[config.mk]
export PLATFORM = asap7
export DESIGN_NAME = alu_share_sched
export DESIGN_NICKNAME = d
export VERILOG_FILES = /design/src/rtl/alu_share_sched.sv
export SDC_FILE = /design/constraint.sdc
export NUM_CORES = 1
export LEC_CHECK = 0
export ABC_AREA = 1
export BUFFER_PORTS_ARGS = -buffer_cell BUFx2_ASAP7_75t_R
export CORE_MARGIN = 2
export CORE_UTILIZATION = 50
export CORNER = BC
export CTS_CLUSTER_SIZE = 8
export DETAILED_ROUTE_END_ITERATION = 8
export PLACE_DENSITY = 0.78
export SYNTH_ARGS = -nofsm -noshare
export SYNTH_HDL_FRONTEND = slang
export SYNTH_SLANG_ARGS = --single-unit
[constraint.sdc]
# times in ps, capacitances in fF
create_clock -name clk -period 210 [get_ports clk]
set_clock_uncertainty 15 [all_clocks]
set_input_delay 21 -clock clk [delete_from_list [all_inputs] [get_ports clk]]
set_output_delay 21 -clock clk [all_outputs]
set_load 5 [all_outputs]
[src/rtl/alu_share_sched.sv]
`timescale 1ns/1ps
`default_nettype none
// ============================================================================
// Module   : alu_share_sched
// Purpose  : Round-robin scheduler sharing one combinational ALU between NREQ
//            valid/ready requesters; registered result returned per requester.
// Options  : ALU_SCHED_OVF_STICKY_EN adds per-requester sticky overflow flags.
// Revision : 1.0 - initial release
// ============================================================================
module alu_share_sched #(
    parameter int NREQ = 2,
    parameter int DW   = 32,
    parameter int OPW  = 7
) (
    input  logic                 clk,
    input  logic                 rst_n,
    input  logic [NREQ-1:0]      req_valid_i,
    output logic [NREQ-1:0]      req_ready_o,
    input  logic [NREQ*DW-1:0]   req_a_i,
    input  logic [NREQ*DW-1:0]   req_b_i,
    input  logic [NREQ*OPW-1:0]  req_op_i,
    output logic [DW-1:0]        alu_a_o,
    output logic [DW-1:0]        alu_b_o,
    output logic [OPW-1:0]       alu_opcode_o,
    input  logic [DW-1:0]        alu_out_i,
    input  logic [3:0]           alu_cc_i,
    output logic [NREQ-1:0]      rsp_valid_o,
    input  logic [NREQ-1:0]      rsp_ready_i,
    output logic [DW-1:0]        rsp_data_o,
    output logic [3:0]           rsp_cc_o,
    output logic                 busy_o
`ifdef ALU_SCHED_OVF_STICKY_EN
    ,
    output logic [NREQ-1:0]      ovf_sticky_o,
    input  logic [NREQ-1:0]      ovf_clr_i
`endif
);

    localparam int         c_IDW  = (NREQ > 1) ? $clog2(NREQ) : 1;
    localparam logic [1:0] c_IDLE = 2'd0;
    localparam logic [1:0] c_EXEC = 2'd1;
    localparam logic [1:0] c_RESP = 2'd2;

    logic [1:0]       state_q, state_d;
    logic [c_IDW-1:0] rr_ptr_q, rr_ptr_d;
    logic [c_IDW-1:0] cur_id_q;
    logic [DW-1:0]    a_q, b_q, rsp_data_q;
    logic [OPW-1:0]   op_q;
    logic [3:0]       rsp_cc_q;

    logic [NREQ-1:0]  w_grant;
    logic [c_IDW-1:0] w_gnt_id;
    logic [c_IDW-1:0] w_idx;
    logic             w_found;
    logic [c_IDW-1:0] w_next_ptr;

    // First valid requester at or above rr_ptr, wrapping modulo NREQ.
    always_comb begin
        w_grant  = '0;
        w_gnt_id = '0;
        w_idx    = '0;
        w_found  = 1'b0;
        if (state_q == c_IDLE) begin
            for (int k = 0; k < NREQ; k++) begin
                w_idx = c_IDW'((int'(rr_ptr_q) + k) % NREQ);
                if (!w_found && req_valid_i[w_idx]) begin
                    w_found         = 1'b1;
                    w_grant[w_idx]  = 1'b1;
                    w_gnt_id        = w_idx;
                end
            end
        end
    end

    assign req_ready_o = w_grant;
    assign w_next_ptr  = (cur_id_q == c_IDW'(NREQ - 1)) ? '0 : cur_id_q + 1'b1;

    always_comb begin
        state_d  = state_q;
        rr_ptr_d = rr_ptr_q;
        case (state_q)
            c_IDLE: if (w_found) state_d = c_EXEC;
            c_EXEC: state_d = c_RESP;
            c_RESP: begin
                if (rsp_ready_i[cur_id_q]) begin
                    state_d  = c_IDLE;
                    rr_ptr_d = w_next_ptr;
                end
            end
            default: state_d = c_IDLE;
        endcase
    end

    always_ff @(posedge clk or negedge rst_n) begin
        if (!rst_n) begin
            state_q    <= c_IDLE;
            rr_ptr_q   <= '0;
            cur_id_q   <= '0;
            a_q        <= '0;
            b_q        <= '0;
            op_q       <= '0;
            rsp_data_q <= '0;
            rsp_cc_q   <= '0;
        end else begin
            state_q  <= state_d;
            rr_ptr_q <= rr_ptr_d;
            if (w_found) begin
                cur_id_q <= w_gnt_id;
                a_q      <= req_a_i[w_gnt_id*DW +: DW];
                b_q      <= req_b_i[w_gnt_id*DW +: DW];
                op_q     <= req_op_i[w_gnt_id*OPW +: OPW];
            end
            if (state_q == c_EXEC) begin
                rsp_data_q <= alu_out_i;
                rsp_cc_q   <= alu_cc_i;
            end
        end
    end

    // ALU inputs are forced to zero outside EXEC so it sees no stale operands.
    assign alu_a_o      = (state_q == c_EXEC) ? a_q  : '0;
    assign alu_b_o      = (state_q == c_EXEC) ? b_q  : '0;
    assign alu_opcode_o = (state_q == c_EXEC) ? op_q : '0;

    always_comb begin
        rsp_valid_o = '0;
        if (state_q == c_RESP) rsp_valid_o[cur_id_q] = 1'b1;
    end

    assign rsp_data_o = rsp_data_q;
    assign rsp_cc_o   = rsp_cc_q;
    assign busy_o     = (state_q != c_IDLE);

`ifdef ALU_SCHED_OVF_STICKY_EN
    logic [NREQ-1:0] ovf_q;
    logic [NREQ-1:0] w_ovf_set;

    always_comb begin
        w_ovf_set = '0;
        if ((state_q == c_EXEC) && (alu_cc_i[2] | alu_cc_i[1])) w_ovf_set[cur_id_q] = 1'b1;
    end

    always_ff @(posedge clk or negedge rst_n) begin
        if (!rst_n) ovf_q <= '0;
        else        ovf_q <= (ovf_q & ~ovf_clr_i) | w_ovf_set;
    end

    assign ovf_sticky_o = ovf_q;
`endif

endmodule
`default_nettype wire

# Yosys cells after proc, flatten, opt, wreduce, memory -nomap -nowiden
# Index checks and enable logic that the tools add are counted.
# op_classes
add_sub_neg,2
n_mul,1
div_mod_pow,0
n_lt_le_gt_ge,6
n_eq_ne,4
n_shift,3
n_mux,31
n_bitwise,1
reduce_logical,9
# op_table
cell,count
variable part select 64 x 7 -> 32 bit,2
2-to-1 mux 32 bit,2
2-to-1 mux 1 bit,17
2-to-1 mux 2 bit,7
variable part select 14 x 5 -> 7 bit,1
2-to-1 mux 7 bit,1
< comparator 1 x 2 -> 1 bit (second input constant),3
case mux 2 bit (3 select lines),1
logical AND 1 bit,4
multiplier 1 x 3 -> 4 bit (second input constant),1
inequality test 2 bit (second input constant),2
AND reduction 2 bit,2
demux 1 bit (select 1 bit),3
greater-or-equal comparator 1 bit (second input constant),3
adder 1 bit (second input constant),2
equality test 2 x 1 -> 1 bit (second input constant),1
equality test 2 bit (second input constant),1
zero test 2 bit,1
OR 2 bit,1
nonzero test 2 bit,1
zero test 1 bit,1
# word_totals
ff_bits,111
latchBits,0
ramBits,0
romBits,0
inputBits,184
mem_count,0

# Depth between registers and ports, before layout
# Gate-level depths: netlist (run 1).
# depth
ltp_word,10
ltp_mapped,8
ltp_nobuf,5

# Worst setup path after synthesis (run 1)
# OpenSTA, ideal clock, no wires.
# synth_path
kind,flip-flop to flip-flop
from,register state_q[1]
to,register cur_id_q
setup_time_ps,14.6
arrival_ps,159.3
required_time_ps,180.4
setup_slack_ps,21.0
stages_incl_launch_ff,7
path_buffers,2
cell_sequence,DFFASRHQNx1 > NAND2x2 > AOI21x1 > BUFx6f > INVx8 > BUFx12f > AO21x2
# synth_via
elab_chain_cells,2
word_cells_on_any_way,3
# synth_lines
element,line,source
start: declaration,44,"logic [1:0] state_q, state_d;"
start signal: assignment,96,state_q <= c_IDLE;
start signal: assignment,105,state_q <= state_d;
zero test 2 bit *,63,if (state_q == c_IDLE) begin
2-to-1 mux 1 bit,63,
end signal: assignment,108,cur_id_q <= w_gnt_id;
end: declaration,46,logic [c_IDW-1:0] cur_id_q;
# Mark *: on every way between the ends. The rest lies on a longest branch, timed or not.
# A chain may end at the register's enable or synchronous reset.

# Worst setup path after layout (run 1)
# layout_path
from,register state_q[1]
to,register b_q[21]
# layout_via
elab_chain_cells,3
word_cells_on_any_way,4
# layout_lines
element,line,source
zero test 2 bit *,63,
2-to-1 mux 1 bit,63,
variable part select 64 x 7 -> 32 bit,110,b_q <= req_b_i[w_gnt_id*DW +: DW];
end signal: assignment,110,
end: declaration,47,"logic [DW-1:0] a_q, b_q, rsp_data_q;"
# Marks and branches as above.

==> results.json, run 1 <==
{
  "outcome": "finished, violations left",
  "violations": "setup timing",
  "die_x_um": 19.2,
  "worstSkewPairLatency_ps": 51,
  "endpoint_kind": "flop",
  "max_freq_ghz": 3.93,
  "layout_commonest_cell": "BUFx2",
  "via_per_inst": 6.51,
  "syn_avg_cell_area_um2": 0.132,
  "fin_crit_sh_pct": 121,
  "hpwl_mm": 2.42,
  "cts_sinks": 111,
  "grt_max_degree": 73,
  "relSlewSlack_pct": 45.9,
  "ys_ff_latch": 111,
  "vias": 12800,
  "syn2layout_area_growth_pct": 67.3,
  "die_h_um": 19.2,
  "cts_buffers": 9,
  "hold_viol_final": 0,
  "setup_slack_ps": -44.6,
  "drt_iter0_markers": 296,
  "cts_tree": "built",
  "synth_warnings": 1,
  "pwr_density_cell_nw_per_um2": 37300,
  "drc": 0,
  "wl_per_cell_um": 2.42,
  "drtAntennaViolNets": 0,
  "synth_area_um2": 116,
  "diodes": 0,
  "hold_class": "in -> reg",
  "grt_pass1_wl_mm": 5.38,
  "start_util_pct": 51.6,
  "root_buffer": "BUFx4",
  "std_cell_rows": 55,
  "clock_path_buffers": 2,
  "crit_family": "buffers and inverters",
  "drt-total-wl_mm": 4.74,
  "critPathRequiredTime_ps": 244,
  "crit_fanout": 72,
  "synth_top_area_share_pct": 36.2,
  "cts_max_level": 3,
  "hold_slack_ps": 0.887,
  "drive_above_1_share_pct": 54.4,
  "gp_congestion": 0.559,
  "ir_drop_mv": 16.3,
  "worstPathArrival_ps": 289,
  "placed_cells": 1378,
  "grt_usage_pct": 11.3,
  "grt-ovfl-total": 0,
  "synth_cells": 883,
  "port_buffers": 295,
  "grt_pass1_vias": 10100,
  "synth_top_area_cell": "DFFASRHQNx1",
  "start_kind": "flop",
  "cp_num_buf_inv": 2,
  "crit_slowest_cell": "DFFASRHQNx1",
  "layout_common_cells": "762 x BUFx2, 183 x INVx1, 144 x OAI21x1",
  "p_leak_nw": 107,
  "io_pins": 296,
  "yosysSeqAreaShare_pct": 36.2,
  "worstSetupPathType": "reg -> reg",
  "synthDistinctLibCells": 22,
  "setup_viol": 158,
  "tightest_slew_ps": 173,
  "fin_cells": 1958,
  "cp_slowest_stage_delay_ps": 50,
  "die-area_um2": 371,
  "synth.area.top_cells": "DFFASRHQNx1 36%, OAI21x1 14%, NOR3x1 9.8%",
  "core_um2": 225,
  "clkSlewWorstSetupHoldPaths_ps": 25,
  "slew_viol_final": 0,
  "path_cells": "BUFx3 -> NAND2x2 -> AOI21x1 -> BUFx24 -> NAND2x1 -> OAI21x1",
  "maxCapViolCount": 0,
  "post-route-min-period_ps": 255,
  "drtPass1Iterations": 4,
  "fin_nets": 2027,
  "rsz0062_at_grt": "true"
}
[final cells by class]
| class | count | area (um2) |
|---|---|---|
| repair buffers | 908 | 74.7 |
| multi-input cells | 515 | 59.1 |
| well taps | 110 | 3.21 |
| tie cells | 111 | 4.86 |
| fillers | 714 | 30.9 |
| repair inverters | 1 | 0.0875 |
| clock buffers | 9 | 0.919 |
| flip-flops and latches | 111 | 42.1 |
| clock inverters | 7 | 1.18 |
| inverters | 186 | 8.35 |
[logic make-up after synthesis]
kind of cell	count (synthesis)	synth area share, %
and+or+nand+nor	331	33.1
buffers and inverters	256	13.1
AOI/OAI and AO/OA	184	17.6
DFF	111	36.2
other	1	0.0376
[metrics by stage]
step           util [%]  area [um2]  setup TNS [ps]  worst slack, ps  total power [mW]
2_1_floorplan         -         121               0             21.0              5.01
3_3_place_gp       64.6         145               0             19.0              5.69
3_5_place_dp       64.6         145               0             15.9              5.73
4_1_cts            76.3         172            -910            -13.7              6.71
5_1_grt            86.3         194           -2779            -35.6              7.42
6_report           86.3         194           -2362            -44.6              7.26
[routing by layer]
metal | vias to the layer above | global-route usage [%] | routed length, um
M1 | 4534 | - | -
M2 | 6641 | 23.0 | 1300
M3 | 1323 | 22.6 | 2400
M4 | 257 | 6.13 | 713
M5 | 0 | 3.81 | 327
M6 | 0 | 0 | 0
M7 | - | 0 | 0
[state kept, by name (all words and copies together) (netlist names)]
register and flops:
a_q 32, b_q 32, rsp_data_o 32, op_q 7, rsp_cc_o 4, state_q 2
cur_id_q 1, rr_ptr_q 1
[tightest hold or removal path, stage by stage]
cell and delay, ps:
BUFx2 11, BUFx2 12, BUFx2 12, INVx1 6
OAI21x1 5, NAND2x1 8, OAI21x1 7
[cell usage after synthesis]
cell type,n
AOI211x1,1
BUFx6f,2
DFFASRHQNx1,111
OAI21x1,144
NOR2x2,1
BUFx2,32
BUFx12f,7
NAND2x2,70
NAND2x1,75
INVx8,1
AND2x2,2
INVx1,184
AND3x1,73
AO21x1,37
NAND3x2,1
TIEHIx1,1
AOI21x1,1
NOR3x1,71
NOR2x1,38
AO21x2,1
INVx2,1
BUFx3,29
[power by group]
group	internal, mW	switching, mW
clock network	0.136	0.319
logic	2.17	3.04
registers	1.39	0.208
total	3.69	3.57
[final timing paths]
check,slack (ps),depth (start not counted),start,end
max,-45,6,state_q[1],b_q[21]
min,0.9,7,req_a_i[6],a_q[6]
max reg2reg,-45,6,state_q[1],b_q[21]
min reg2reg,36,3,a_q[17],a_q[17]
max in group asynchronous,126,5,rst_n,rsp_data_o[11]
min in group asynchronous,4,5,rst_n,rsp_data_o[19]
[what timing repair did]
action | 4_1_cts | 5_1_grt
resized for setup | 110 | 52
pin swaps | 1 | 3
setup endpoints to repair | 74 | 149
gates cloned | 6 | 10
setup buffers | 7 | 0
hold buffers | 282 | 259
endpoints found under the hold margin | 136 | 93
Power figures use the tool's default switching activity.
==> run 2, diff against run 1 <==
==> constraint.sdc (replaced) <==
# times in ps, capacitances in fF
create_clock -name clk -period 277 [get_ports clk]
set_clock_uncertainty 15 [all_clocks]
set_input_delay 27.7 -clock clk [delete_from_list [all_inputs] [get_ports clk]]
set_output_delay 27.7 -clock clk [all_outputs]
set_load 5 [all_outputs]
==> results.json, run 2 (same netlist as run 1, synthesis figures left out) <==
{
  "placed_cells": 1360,
  "drtPass1Iterations": 4,
  "power.share.sequential_pct": 22.8,
  "dpl_worst_slack_ps": 43.8,
  "intPower_mw": 2.65,
  "fin_cells": 1851,
  "start_kind": "flop",
  "worstPathArrival_ps": 326,
  "drc": 0,
  "drtAntennaViolNets": 0,
  "cts_buffers": 9,
  "fin_nets": 1920,
  "maxCapViolCount": 0,
  "violations": "setup timing",
  "slew_viol_final": 0,
  "pwr_density_cell_nw_per_um2": 29200,
  "drive_above_1_share_pct": 51.5,
  "worstSetupPathType": "reg -> reg",
  "post-route-min-period_ps": 291,
  "wl_m3_mm": 1.95,
  "fillers": 882,
  "outcome": "finished, violations left",
  "layout_common_cells": "768 x BUFx2, 183 x INVx1, 144 x OAI21x1",
  "fin_crit_sh_pct": 105,
  "hpwl_mm": 2.35,
  "hold_class": "in -> reg",
  "vias": 11500,
  "io_pins": 296,
  "p_leak_nw": 91.3,
  "crit_fanout": 72,
  "worstSkewPairLatency_ps": 52,
  "clock_path_buffers": 2,
  "relSlewSlack_pct": 35.9,
  "drt-m2-wl_mm": 1.12,
  "layout_commonest_cell": "BUFx2",
  "drt_iter0_markers": 196,
  "tightest_slew_ps": 205,
  "endpoint_kind": "flop",
  "power_frac_comb_pct": 70.5,
  "gp_congestion": 0.549,
  "root_buffer": "BUFx4",
  "port_buffers": 295,
  "dr_wl_m4_um": 683,
  "ctsResizeCount": 0,
  "die_x_um": 19.2,
  "clkSlewWorstSetupHoldPaths_ps": 27,
  "final_util_pct": 79.8,
  "clock_power_share_pct": 6.7,
  "grt_max_degree": 73,
  "start_util_pct": 51.6,
  "syn2layout_area_growth_pct": 54.7,
  "grt-ovfl-total": 0,
  "via_per_inst": 6.22,
  "drt-total-wl_mm": 4.00,
  "setup_viol": 16,
  "core_um2": 225,
  "grt_pass1_vias": 9923,
  "cts_max_level": 3,
  "critPathRequiredTime_ps": 312,
  "p_switching_mw": 2.60,
  "cts_tree": "built",
  "die-area_um2": 371,
  "grt_usage_pct": 11.0,
  "switching_share_pct": 49.5,
  "setup_slack_ps": -13.7,
  "cts_sinks": 111,
  "max_freq_ghz": 3.44,
  "std_cell_rows": 55,
  "diodes": 0,
  "die_h_um": 19.2,
  "wl_per_cell_um": 2.16,
  "hold_viol_final": 0,
  "ir_drop_mv": 11.8,
  "grt_pass1_wl_mm": 5.23
}
==> run 2: cell count changes in the layout (fill, tap and decap cells not counted), moves of 2 or more <==
cell and delta:
BUFx6f -17, BUFx12f -22, BUFx3 -68, BUFx4f -2, BUFx2 +6
==> run 2: stage by stage <==
stage	cell area (um2)	total power, mW	TNS, ps	hold slack, ps
CTS	165	4.96	0	-28.3
global placement	143	4.20	0	27.6
global route	180	5.41	-4.21	0.342
finish	180	5.26	-113	2.30
floorplan	121	3.80	0	-4.20
detailed placement	143	4.24	0	27.7
==> run 2: final timing paths <==
check                                from  slack (ps)  cells past startpoint        to
hold / removal             rsp_ready_i[1]           2                      6  rr_ptr_q
min in group asynchronous           rst_n          14                      5   a_q[21]
hold reg to reg                   b_q[30]          37                      3   b_q[30]
setup reg to reg               state_q[0]         -14                      7   b_q[15]
setup / recovery               state_q[0]         -14                      7   b_q[15]
max in group asynchronous           rst_n         192                      5   a_q[23]
==> run 2: critical path: stages, from the launching register on <==
cell	delay [ps]
DFFASRHQNx1	50
BUFx3	24
NAND2x2	14
AOI21x1	20
BUFx6f	36
NAND2x1	41
OAI21x1	12
BUFx2	16
==> run 2: repair_timing <==
item | CTS | global route
hold buffers | 276 | 197
endpoints found under the hold margin | 139 | 103
setup endpoints to repair | 17 | 1
setup buffers | 1 | 1
==> run 2: area by class of cell <==
class / count / area (um2) / area share (%)
clock buffers: 9 / 0.919 / 0.511
tie cells: 111 / 4.86 / 2.70
flip-flops and latches: 111 / 42.1 / 23.4
repair buffers: 802 / 60.0 / 33.3
clock inverters: 7 / 1.68 / 0.932
inverters: 186 / 8.27 / 4.59
well taps: 110 / 3.21 / 1.78
multi-input cells: 515 / 59.0 / 32.8
==> run 2: power groups by stage <==
stage          logic (mW)  registers, mW  clock network, mW
2_1_floorplan        2.60           1.20                  0
4_1_cts              3.42           1.19              0.350
3_3_place_gp         2.99           1.22                  0
6_report             3.71           1.20              0.350
5_1_grt              3.83           1.21              0.367
3_5_place_dp         3.01           1.22                  0
==> run 2: metal layers <==
layer / GRT usage [%] / up-vias / share of wire, %
M7: 0 / - / 0
M6: 0 / 0 / 0
M5: 4.80 / 0 / 6.2
M4: 6.69 / 183 / 17
M3: 21.2 / 1054 / 49
M2: 21.7 / 5950 / 28
M1: - / 4319 / -
==> run 3, diff against run 2 <==
--- a/config.mk
+++ b/config.mk
@@ -6,7 +6,7 @@
 export NUM_CORES = 1
 export LEC_CHECK = 0
 export ABC_AREA = 1
-export BUFFER_PORTS_ARGS = -buffer_cell BUFx2_ASAP7_75t_R
+export BUFFER_PORTS_ARGS = -buffer_cell BUFx4_ASAP7_75t_R
 export CORE_MARGIN = 2
 export CORE_UTILIZATION = 50
 export CORNER = BC
==> results.json, run 3 (same netlist as run 1, synthesis figures left out) <==
{
  "post_dp_cell_area_um2": 151,
  "ctsResizeCount": 0,
  "worstSetupPathType": "reg -> reg",
  "start_kind": "flop",
  "final_cell_area_um2": 182,
  "hpwl_mm": 2.36,
  "grt_max_degree": 73,
  "clock_path_buffers": 2,
  "grt_pass1_vias": 10000,
  "maxCapViolCount": 0,
  "port_buffers": 295,
  "endpoint_kind": "flop",
  "crit-reg2reg-launch": "state_q[0]",
  "drive_above_1_share_pct": 49.0,
  "fillers": 905,
  "tightest_slew_ps": 164,
  "grt.busiest_layer": "M2",
  "layout_common_cells": "395 x BUFx2, 304 x BUFx4, 183 x INVx1",
  "via_per_inst": 6.21,
  "startpoint": "state_q[0]",
  "io_pins": 296,
  "post-route-min-period_ps": 269,
  "drt_iter0_markers": 216,
  "cts_sinks": 111,
  "max_freq_ghz": 3.71,
  "relSlewSlack_pct": 48.7,
  "root_buffer": "BUFx4",
  "grt-ovfl-total": 0,
  "critPathRequiredTime_ps": 311,
  "pwr_density_cell_nw_per_um2": 29300,
  "grt_pass1_wl_mm": 5.34,
  "slew_viol_final": 0,
  "drtPass1Iterations": 3,
  "final_util_pct": 80.8,
  "start_util_pct": 51.6,
  "p_leak_nw": 96.0,
  "use_m3_pct": 21.4,
  "core_um2": 225,
  "die_x_um": 19.2,
  "hold_viol_final": 0,
  "clkSlewWorstSetupHoldPaths_ps": 27,
  "std_cell_rows": 55,
  "die-area_um2": 371,
  "grt_usage_pct": 11.2,
  "worstSkewPairLatency_ps": 51,
  "drc": 0,
  "hold_class": "in -> reg",
  "drt-total-wl_mm": 3.77,
  "wl_per_cell_um": 2.13,
  "fin_nets": 1835,
  "drtAntennaViolNets": 0,
  "cts_max_level": 3,
  "grt_use_m2_pct": 23.3,
  "hold_start": "req_b_i[18]",
  "cts_tree": "built",
  "syn2layout_area_growth_pct": 56.7,
  "die_h_um": 19.2,
  "worstPathArrival_ps": 303,
  "layout_commonest_cell": "BUFx2",
  "cts_buffers": 9,
  "vias": 11000,
  "fin_crit_sh_pct": 97.2,
  "crit_fanout": 72,
  "gp_congestion": 0.543,
  "outcome": "finished clean",
  "ir_drop_mv": 10.1,
  "diodes": 0,
  "setup_viol": 0,
  "grt_use_m4_pct": 5.86
}
run 3: cell types whose count changed in the layout (fill, tap and decap cells not counted), sizes merged:
| cell | change |
|---|---|
| BUF | -85 |
| CKINVDC | -1 |
| INV | +1 |
run 3: per-layer routing:
layer  share of wire, %  wire [um]
M2                   30       1140
M3                   49       1850
M4                   15        578
M5                  5.3        200
M6                    0          0
M7                    0          0
run 3: what timing repair did:
action,in CTS,in global routing
setup buffers,0,3
setup endpoints to repair,0,56
hold buffers,275,120
hold endpoints to repair,170,133
run 3: worst paths after layout:
path / slack (ps) / cells after the start / end
max in group asynchronous: 148 / 6 / rsp_data_o[1]
hold reg to reg: 47 / 2 / cur_id_q
min in group asynchronous: 12 / 5 / a_q[24]
setup / recovery: 8 / 7 / a_q[31]
setup reg to reg: 8 / 7 / a_q[31]
hold / removal: 1 / 6 / b_q[18]
run 3: where the power goes:
part / internal [mW] / leakage (nW) / switching [mW]
logic: 1.62 / 81.8 / 2.17
clock network: 0.106 / 1.38 / 0.244
registers: 1.05 / 12.8 / 0.143
total: 2.78 / 96.0 / 2.55
run 3: stage by stage:
step | setup TNS, ps | power [mW] | hold WS (ps) | cells | setup slack, ps
detailed placement | 0 | 4.41 | 33.5 | 1352 | 46.4
finish | 0 | 5.34 | 1.34 | 1766 | 7.72
CTS | 0 | 5.16 | -22.7 | 1643 | 2.47
global route | -3.64 | 5.51 | -0.342 | 1766 | -3.64
floorplan | 0 | 3.80 | -4.20 | 993 | 88.0
global placement | 0 | 4.38 | 33.2 | 1352 | 49.0
run 3: final cells by class:
cell class	count	area, um2	area share, %
Timing Repair Buffer	717	62.4	34.3
Multi-Input combinational cell	515	59.0	32.4
Sequential cell	111	42.1	23.1
Inverter	186	8.27	4.54
Tie cell	111	4.86	2.67
Tap cell	110	3.21	1.76
Clock inverter	7	1.43	0.784
Clock buffer	9	0.919	0.504
run 3: worst max-delay path: stages (launching register included):
cell and delay [ps]:
DFFASRHQNx1 49, BUFx3 24, NAND2x2 15, AOI21x1 19
BUFx6f 42, NAND2x1 36, OAI21x1 10, BUFx2 15
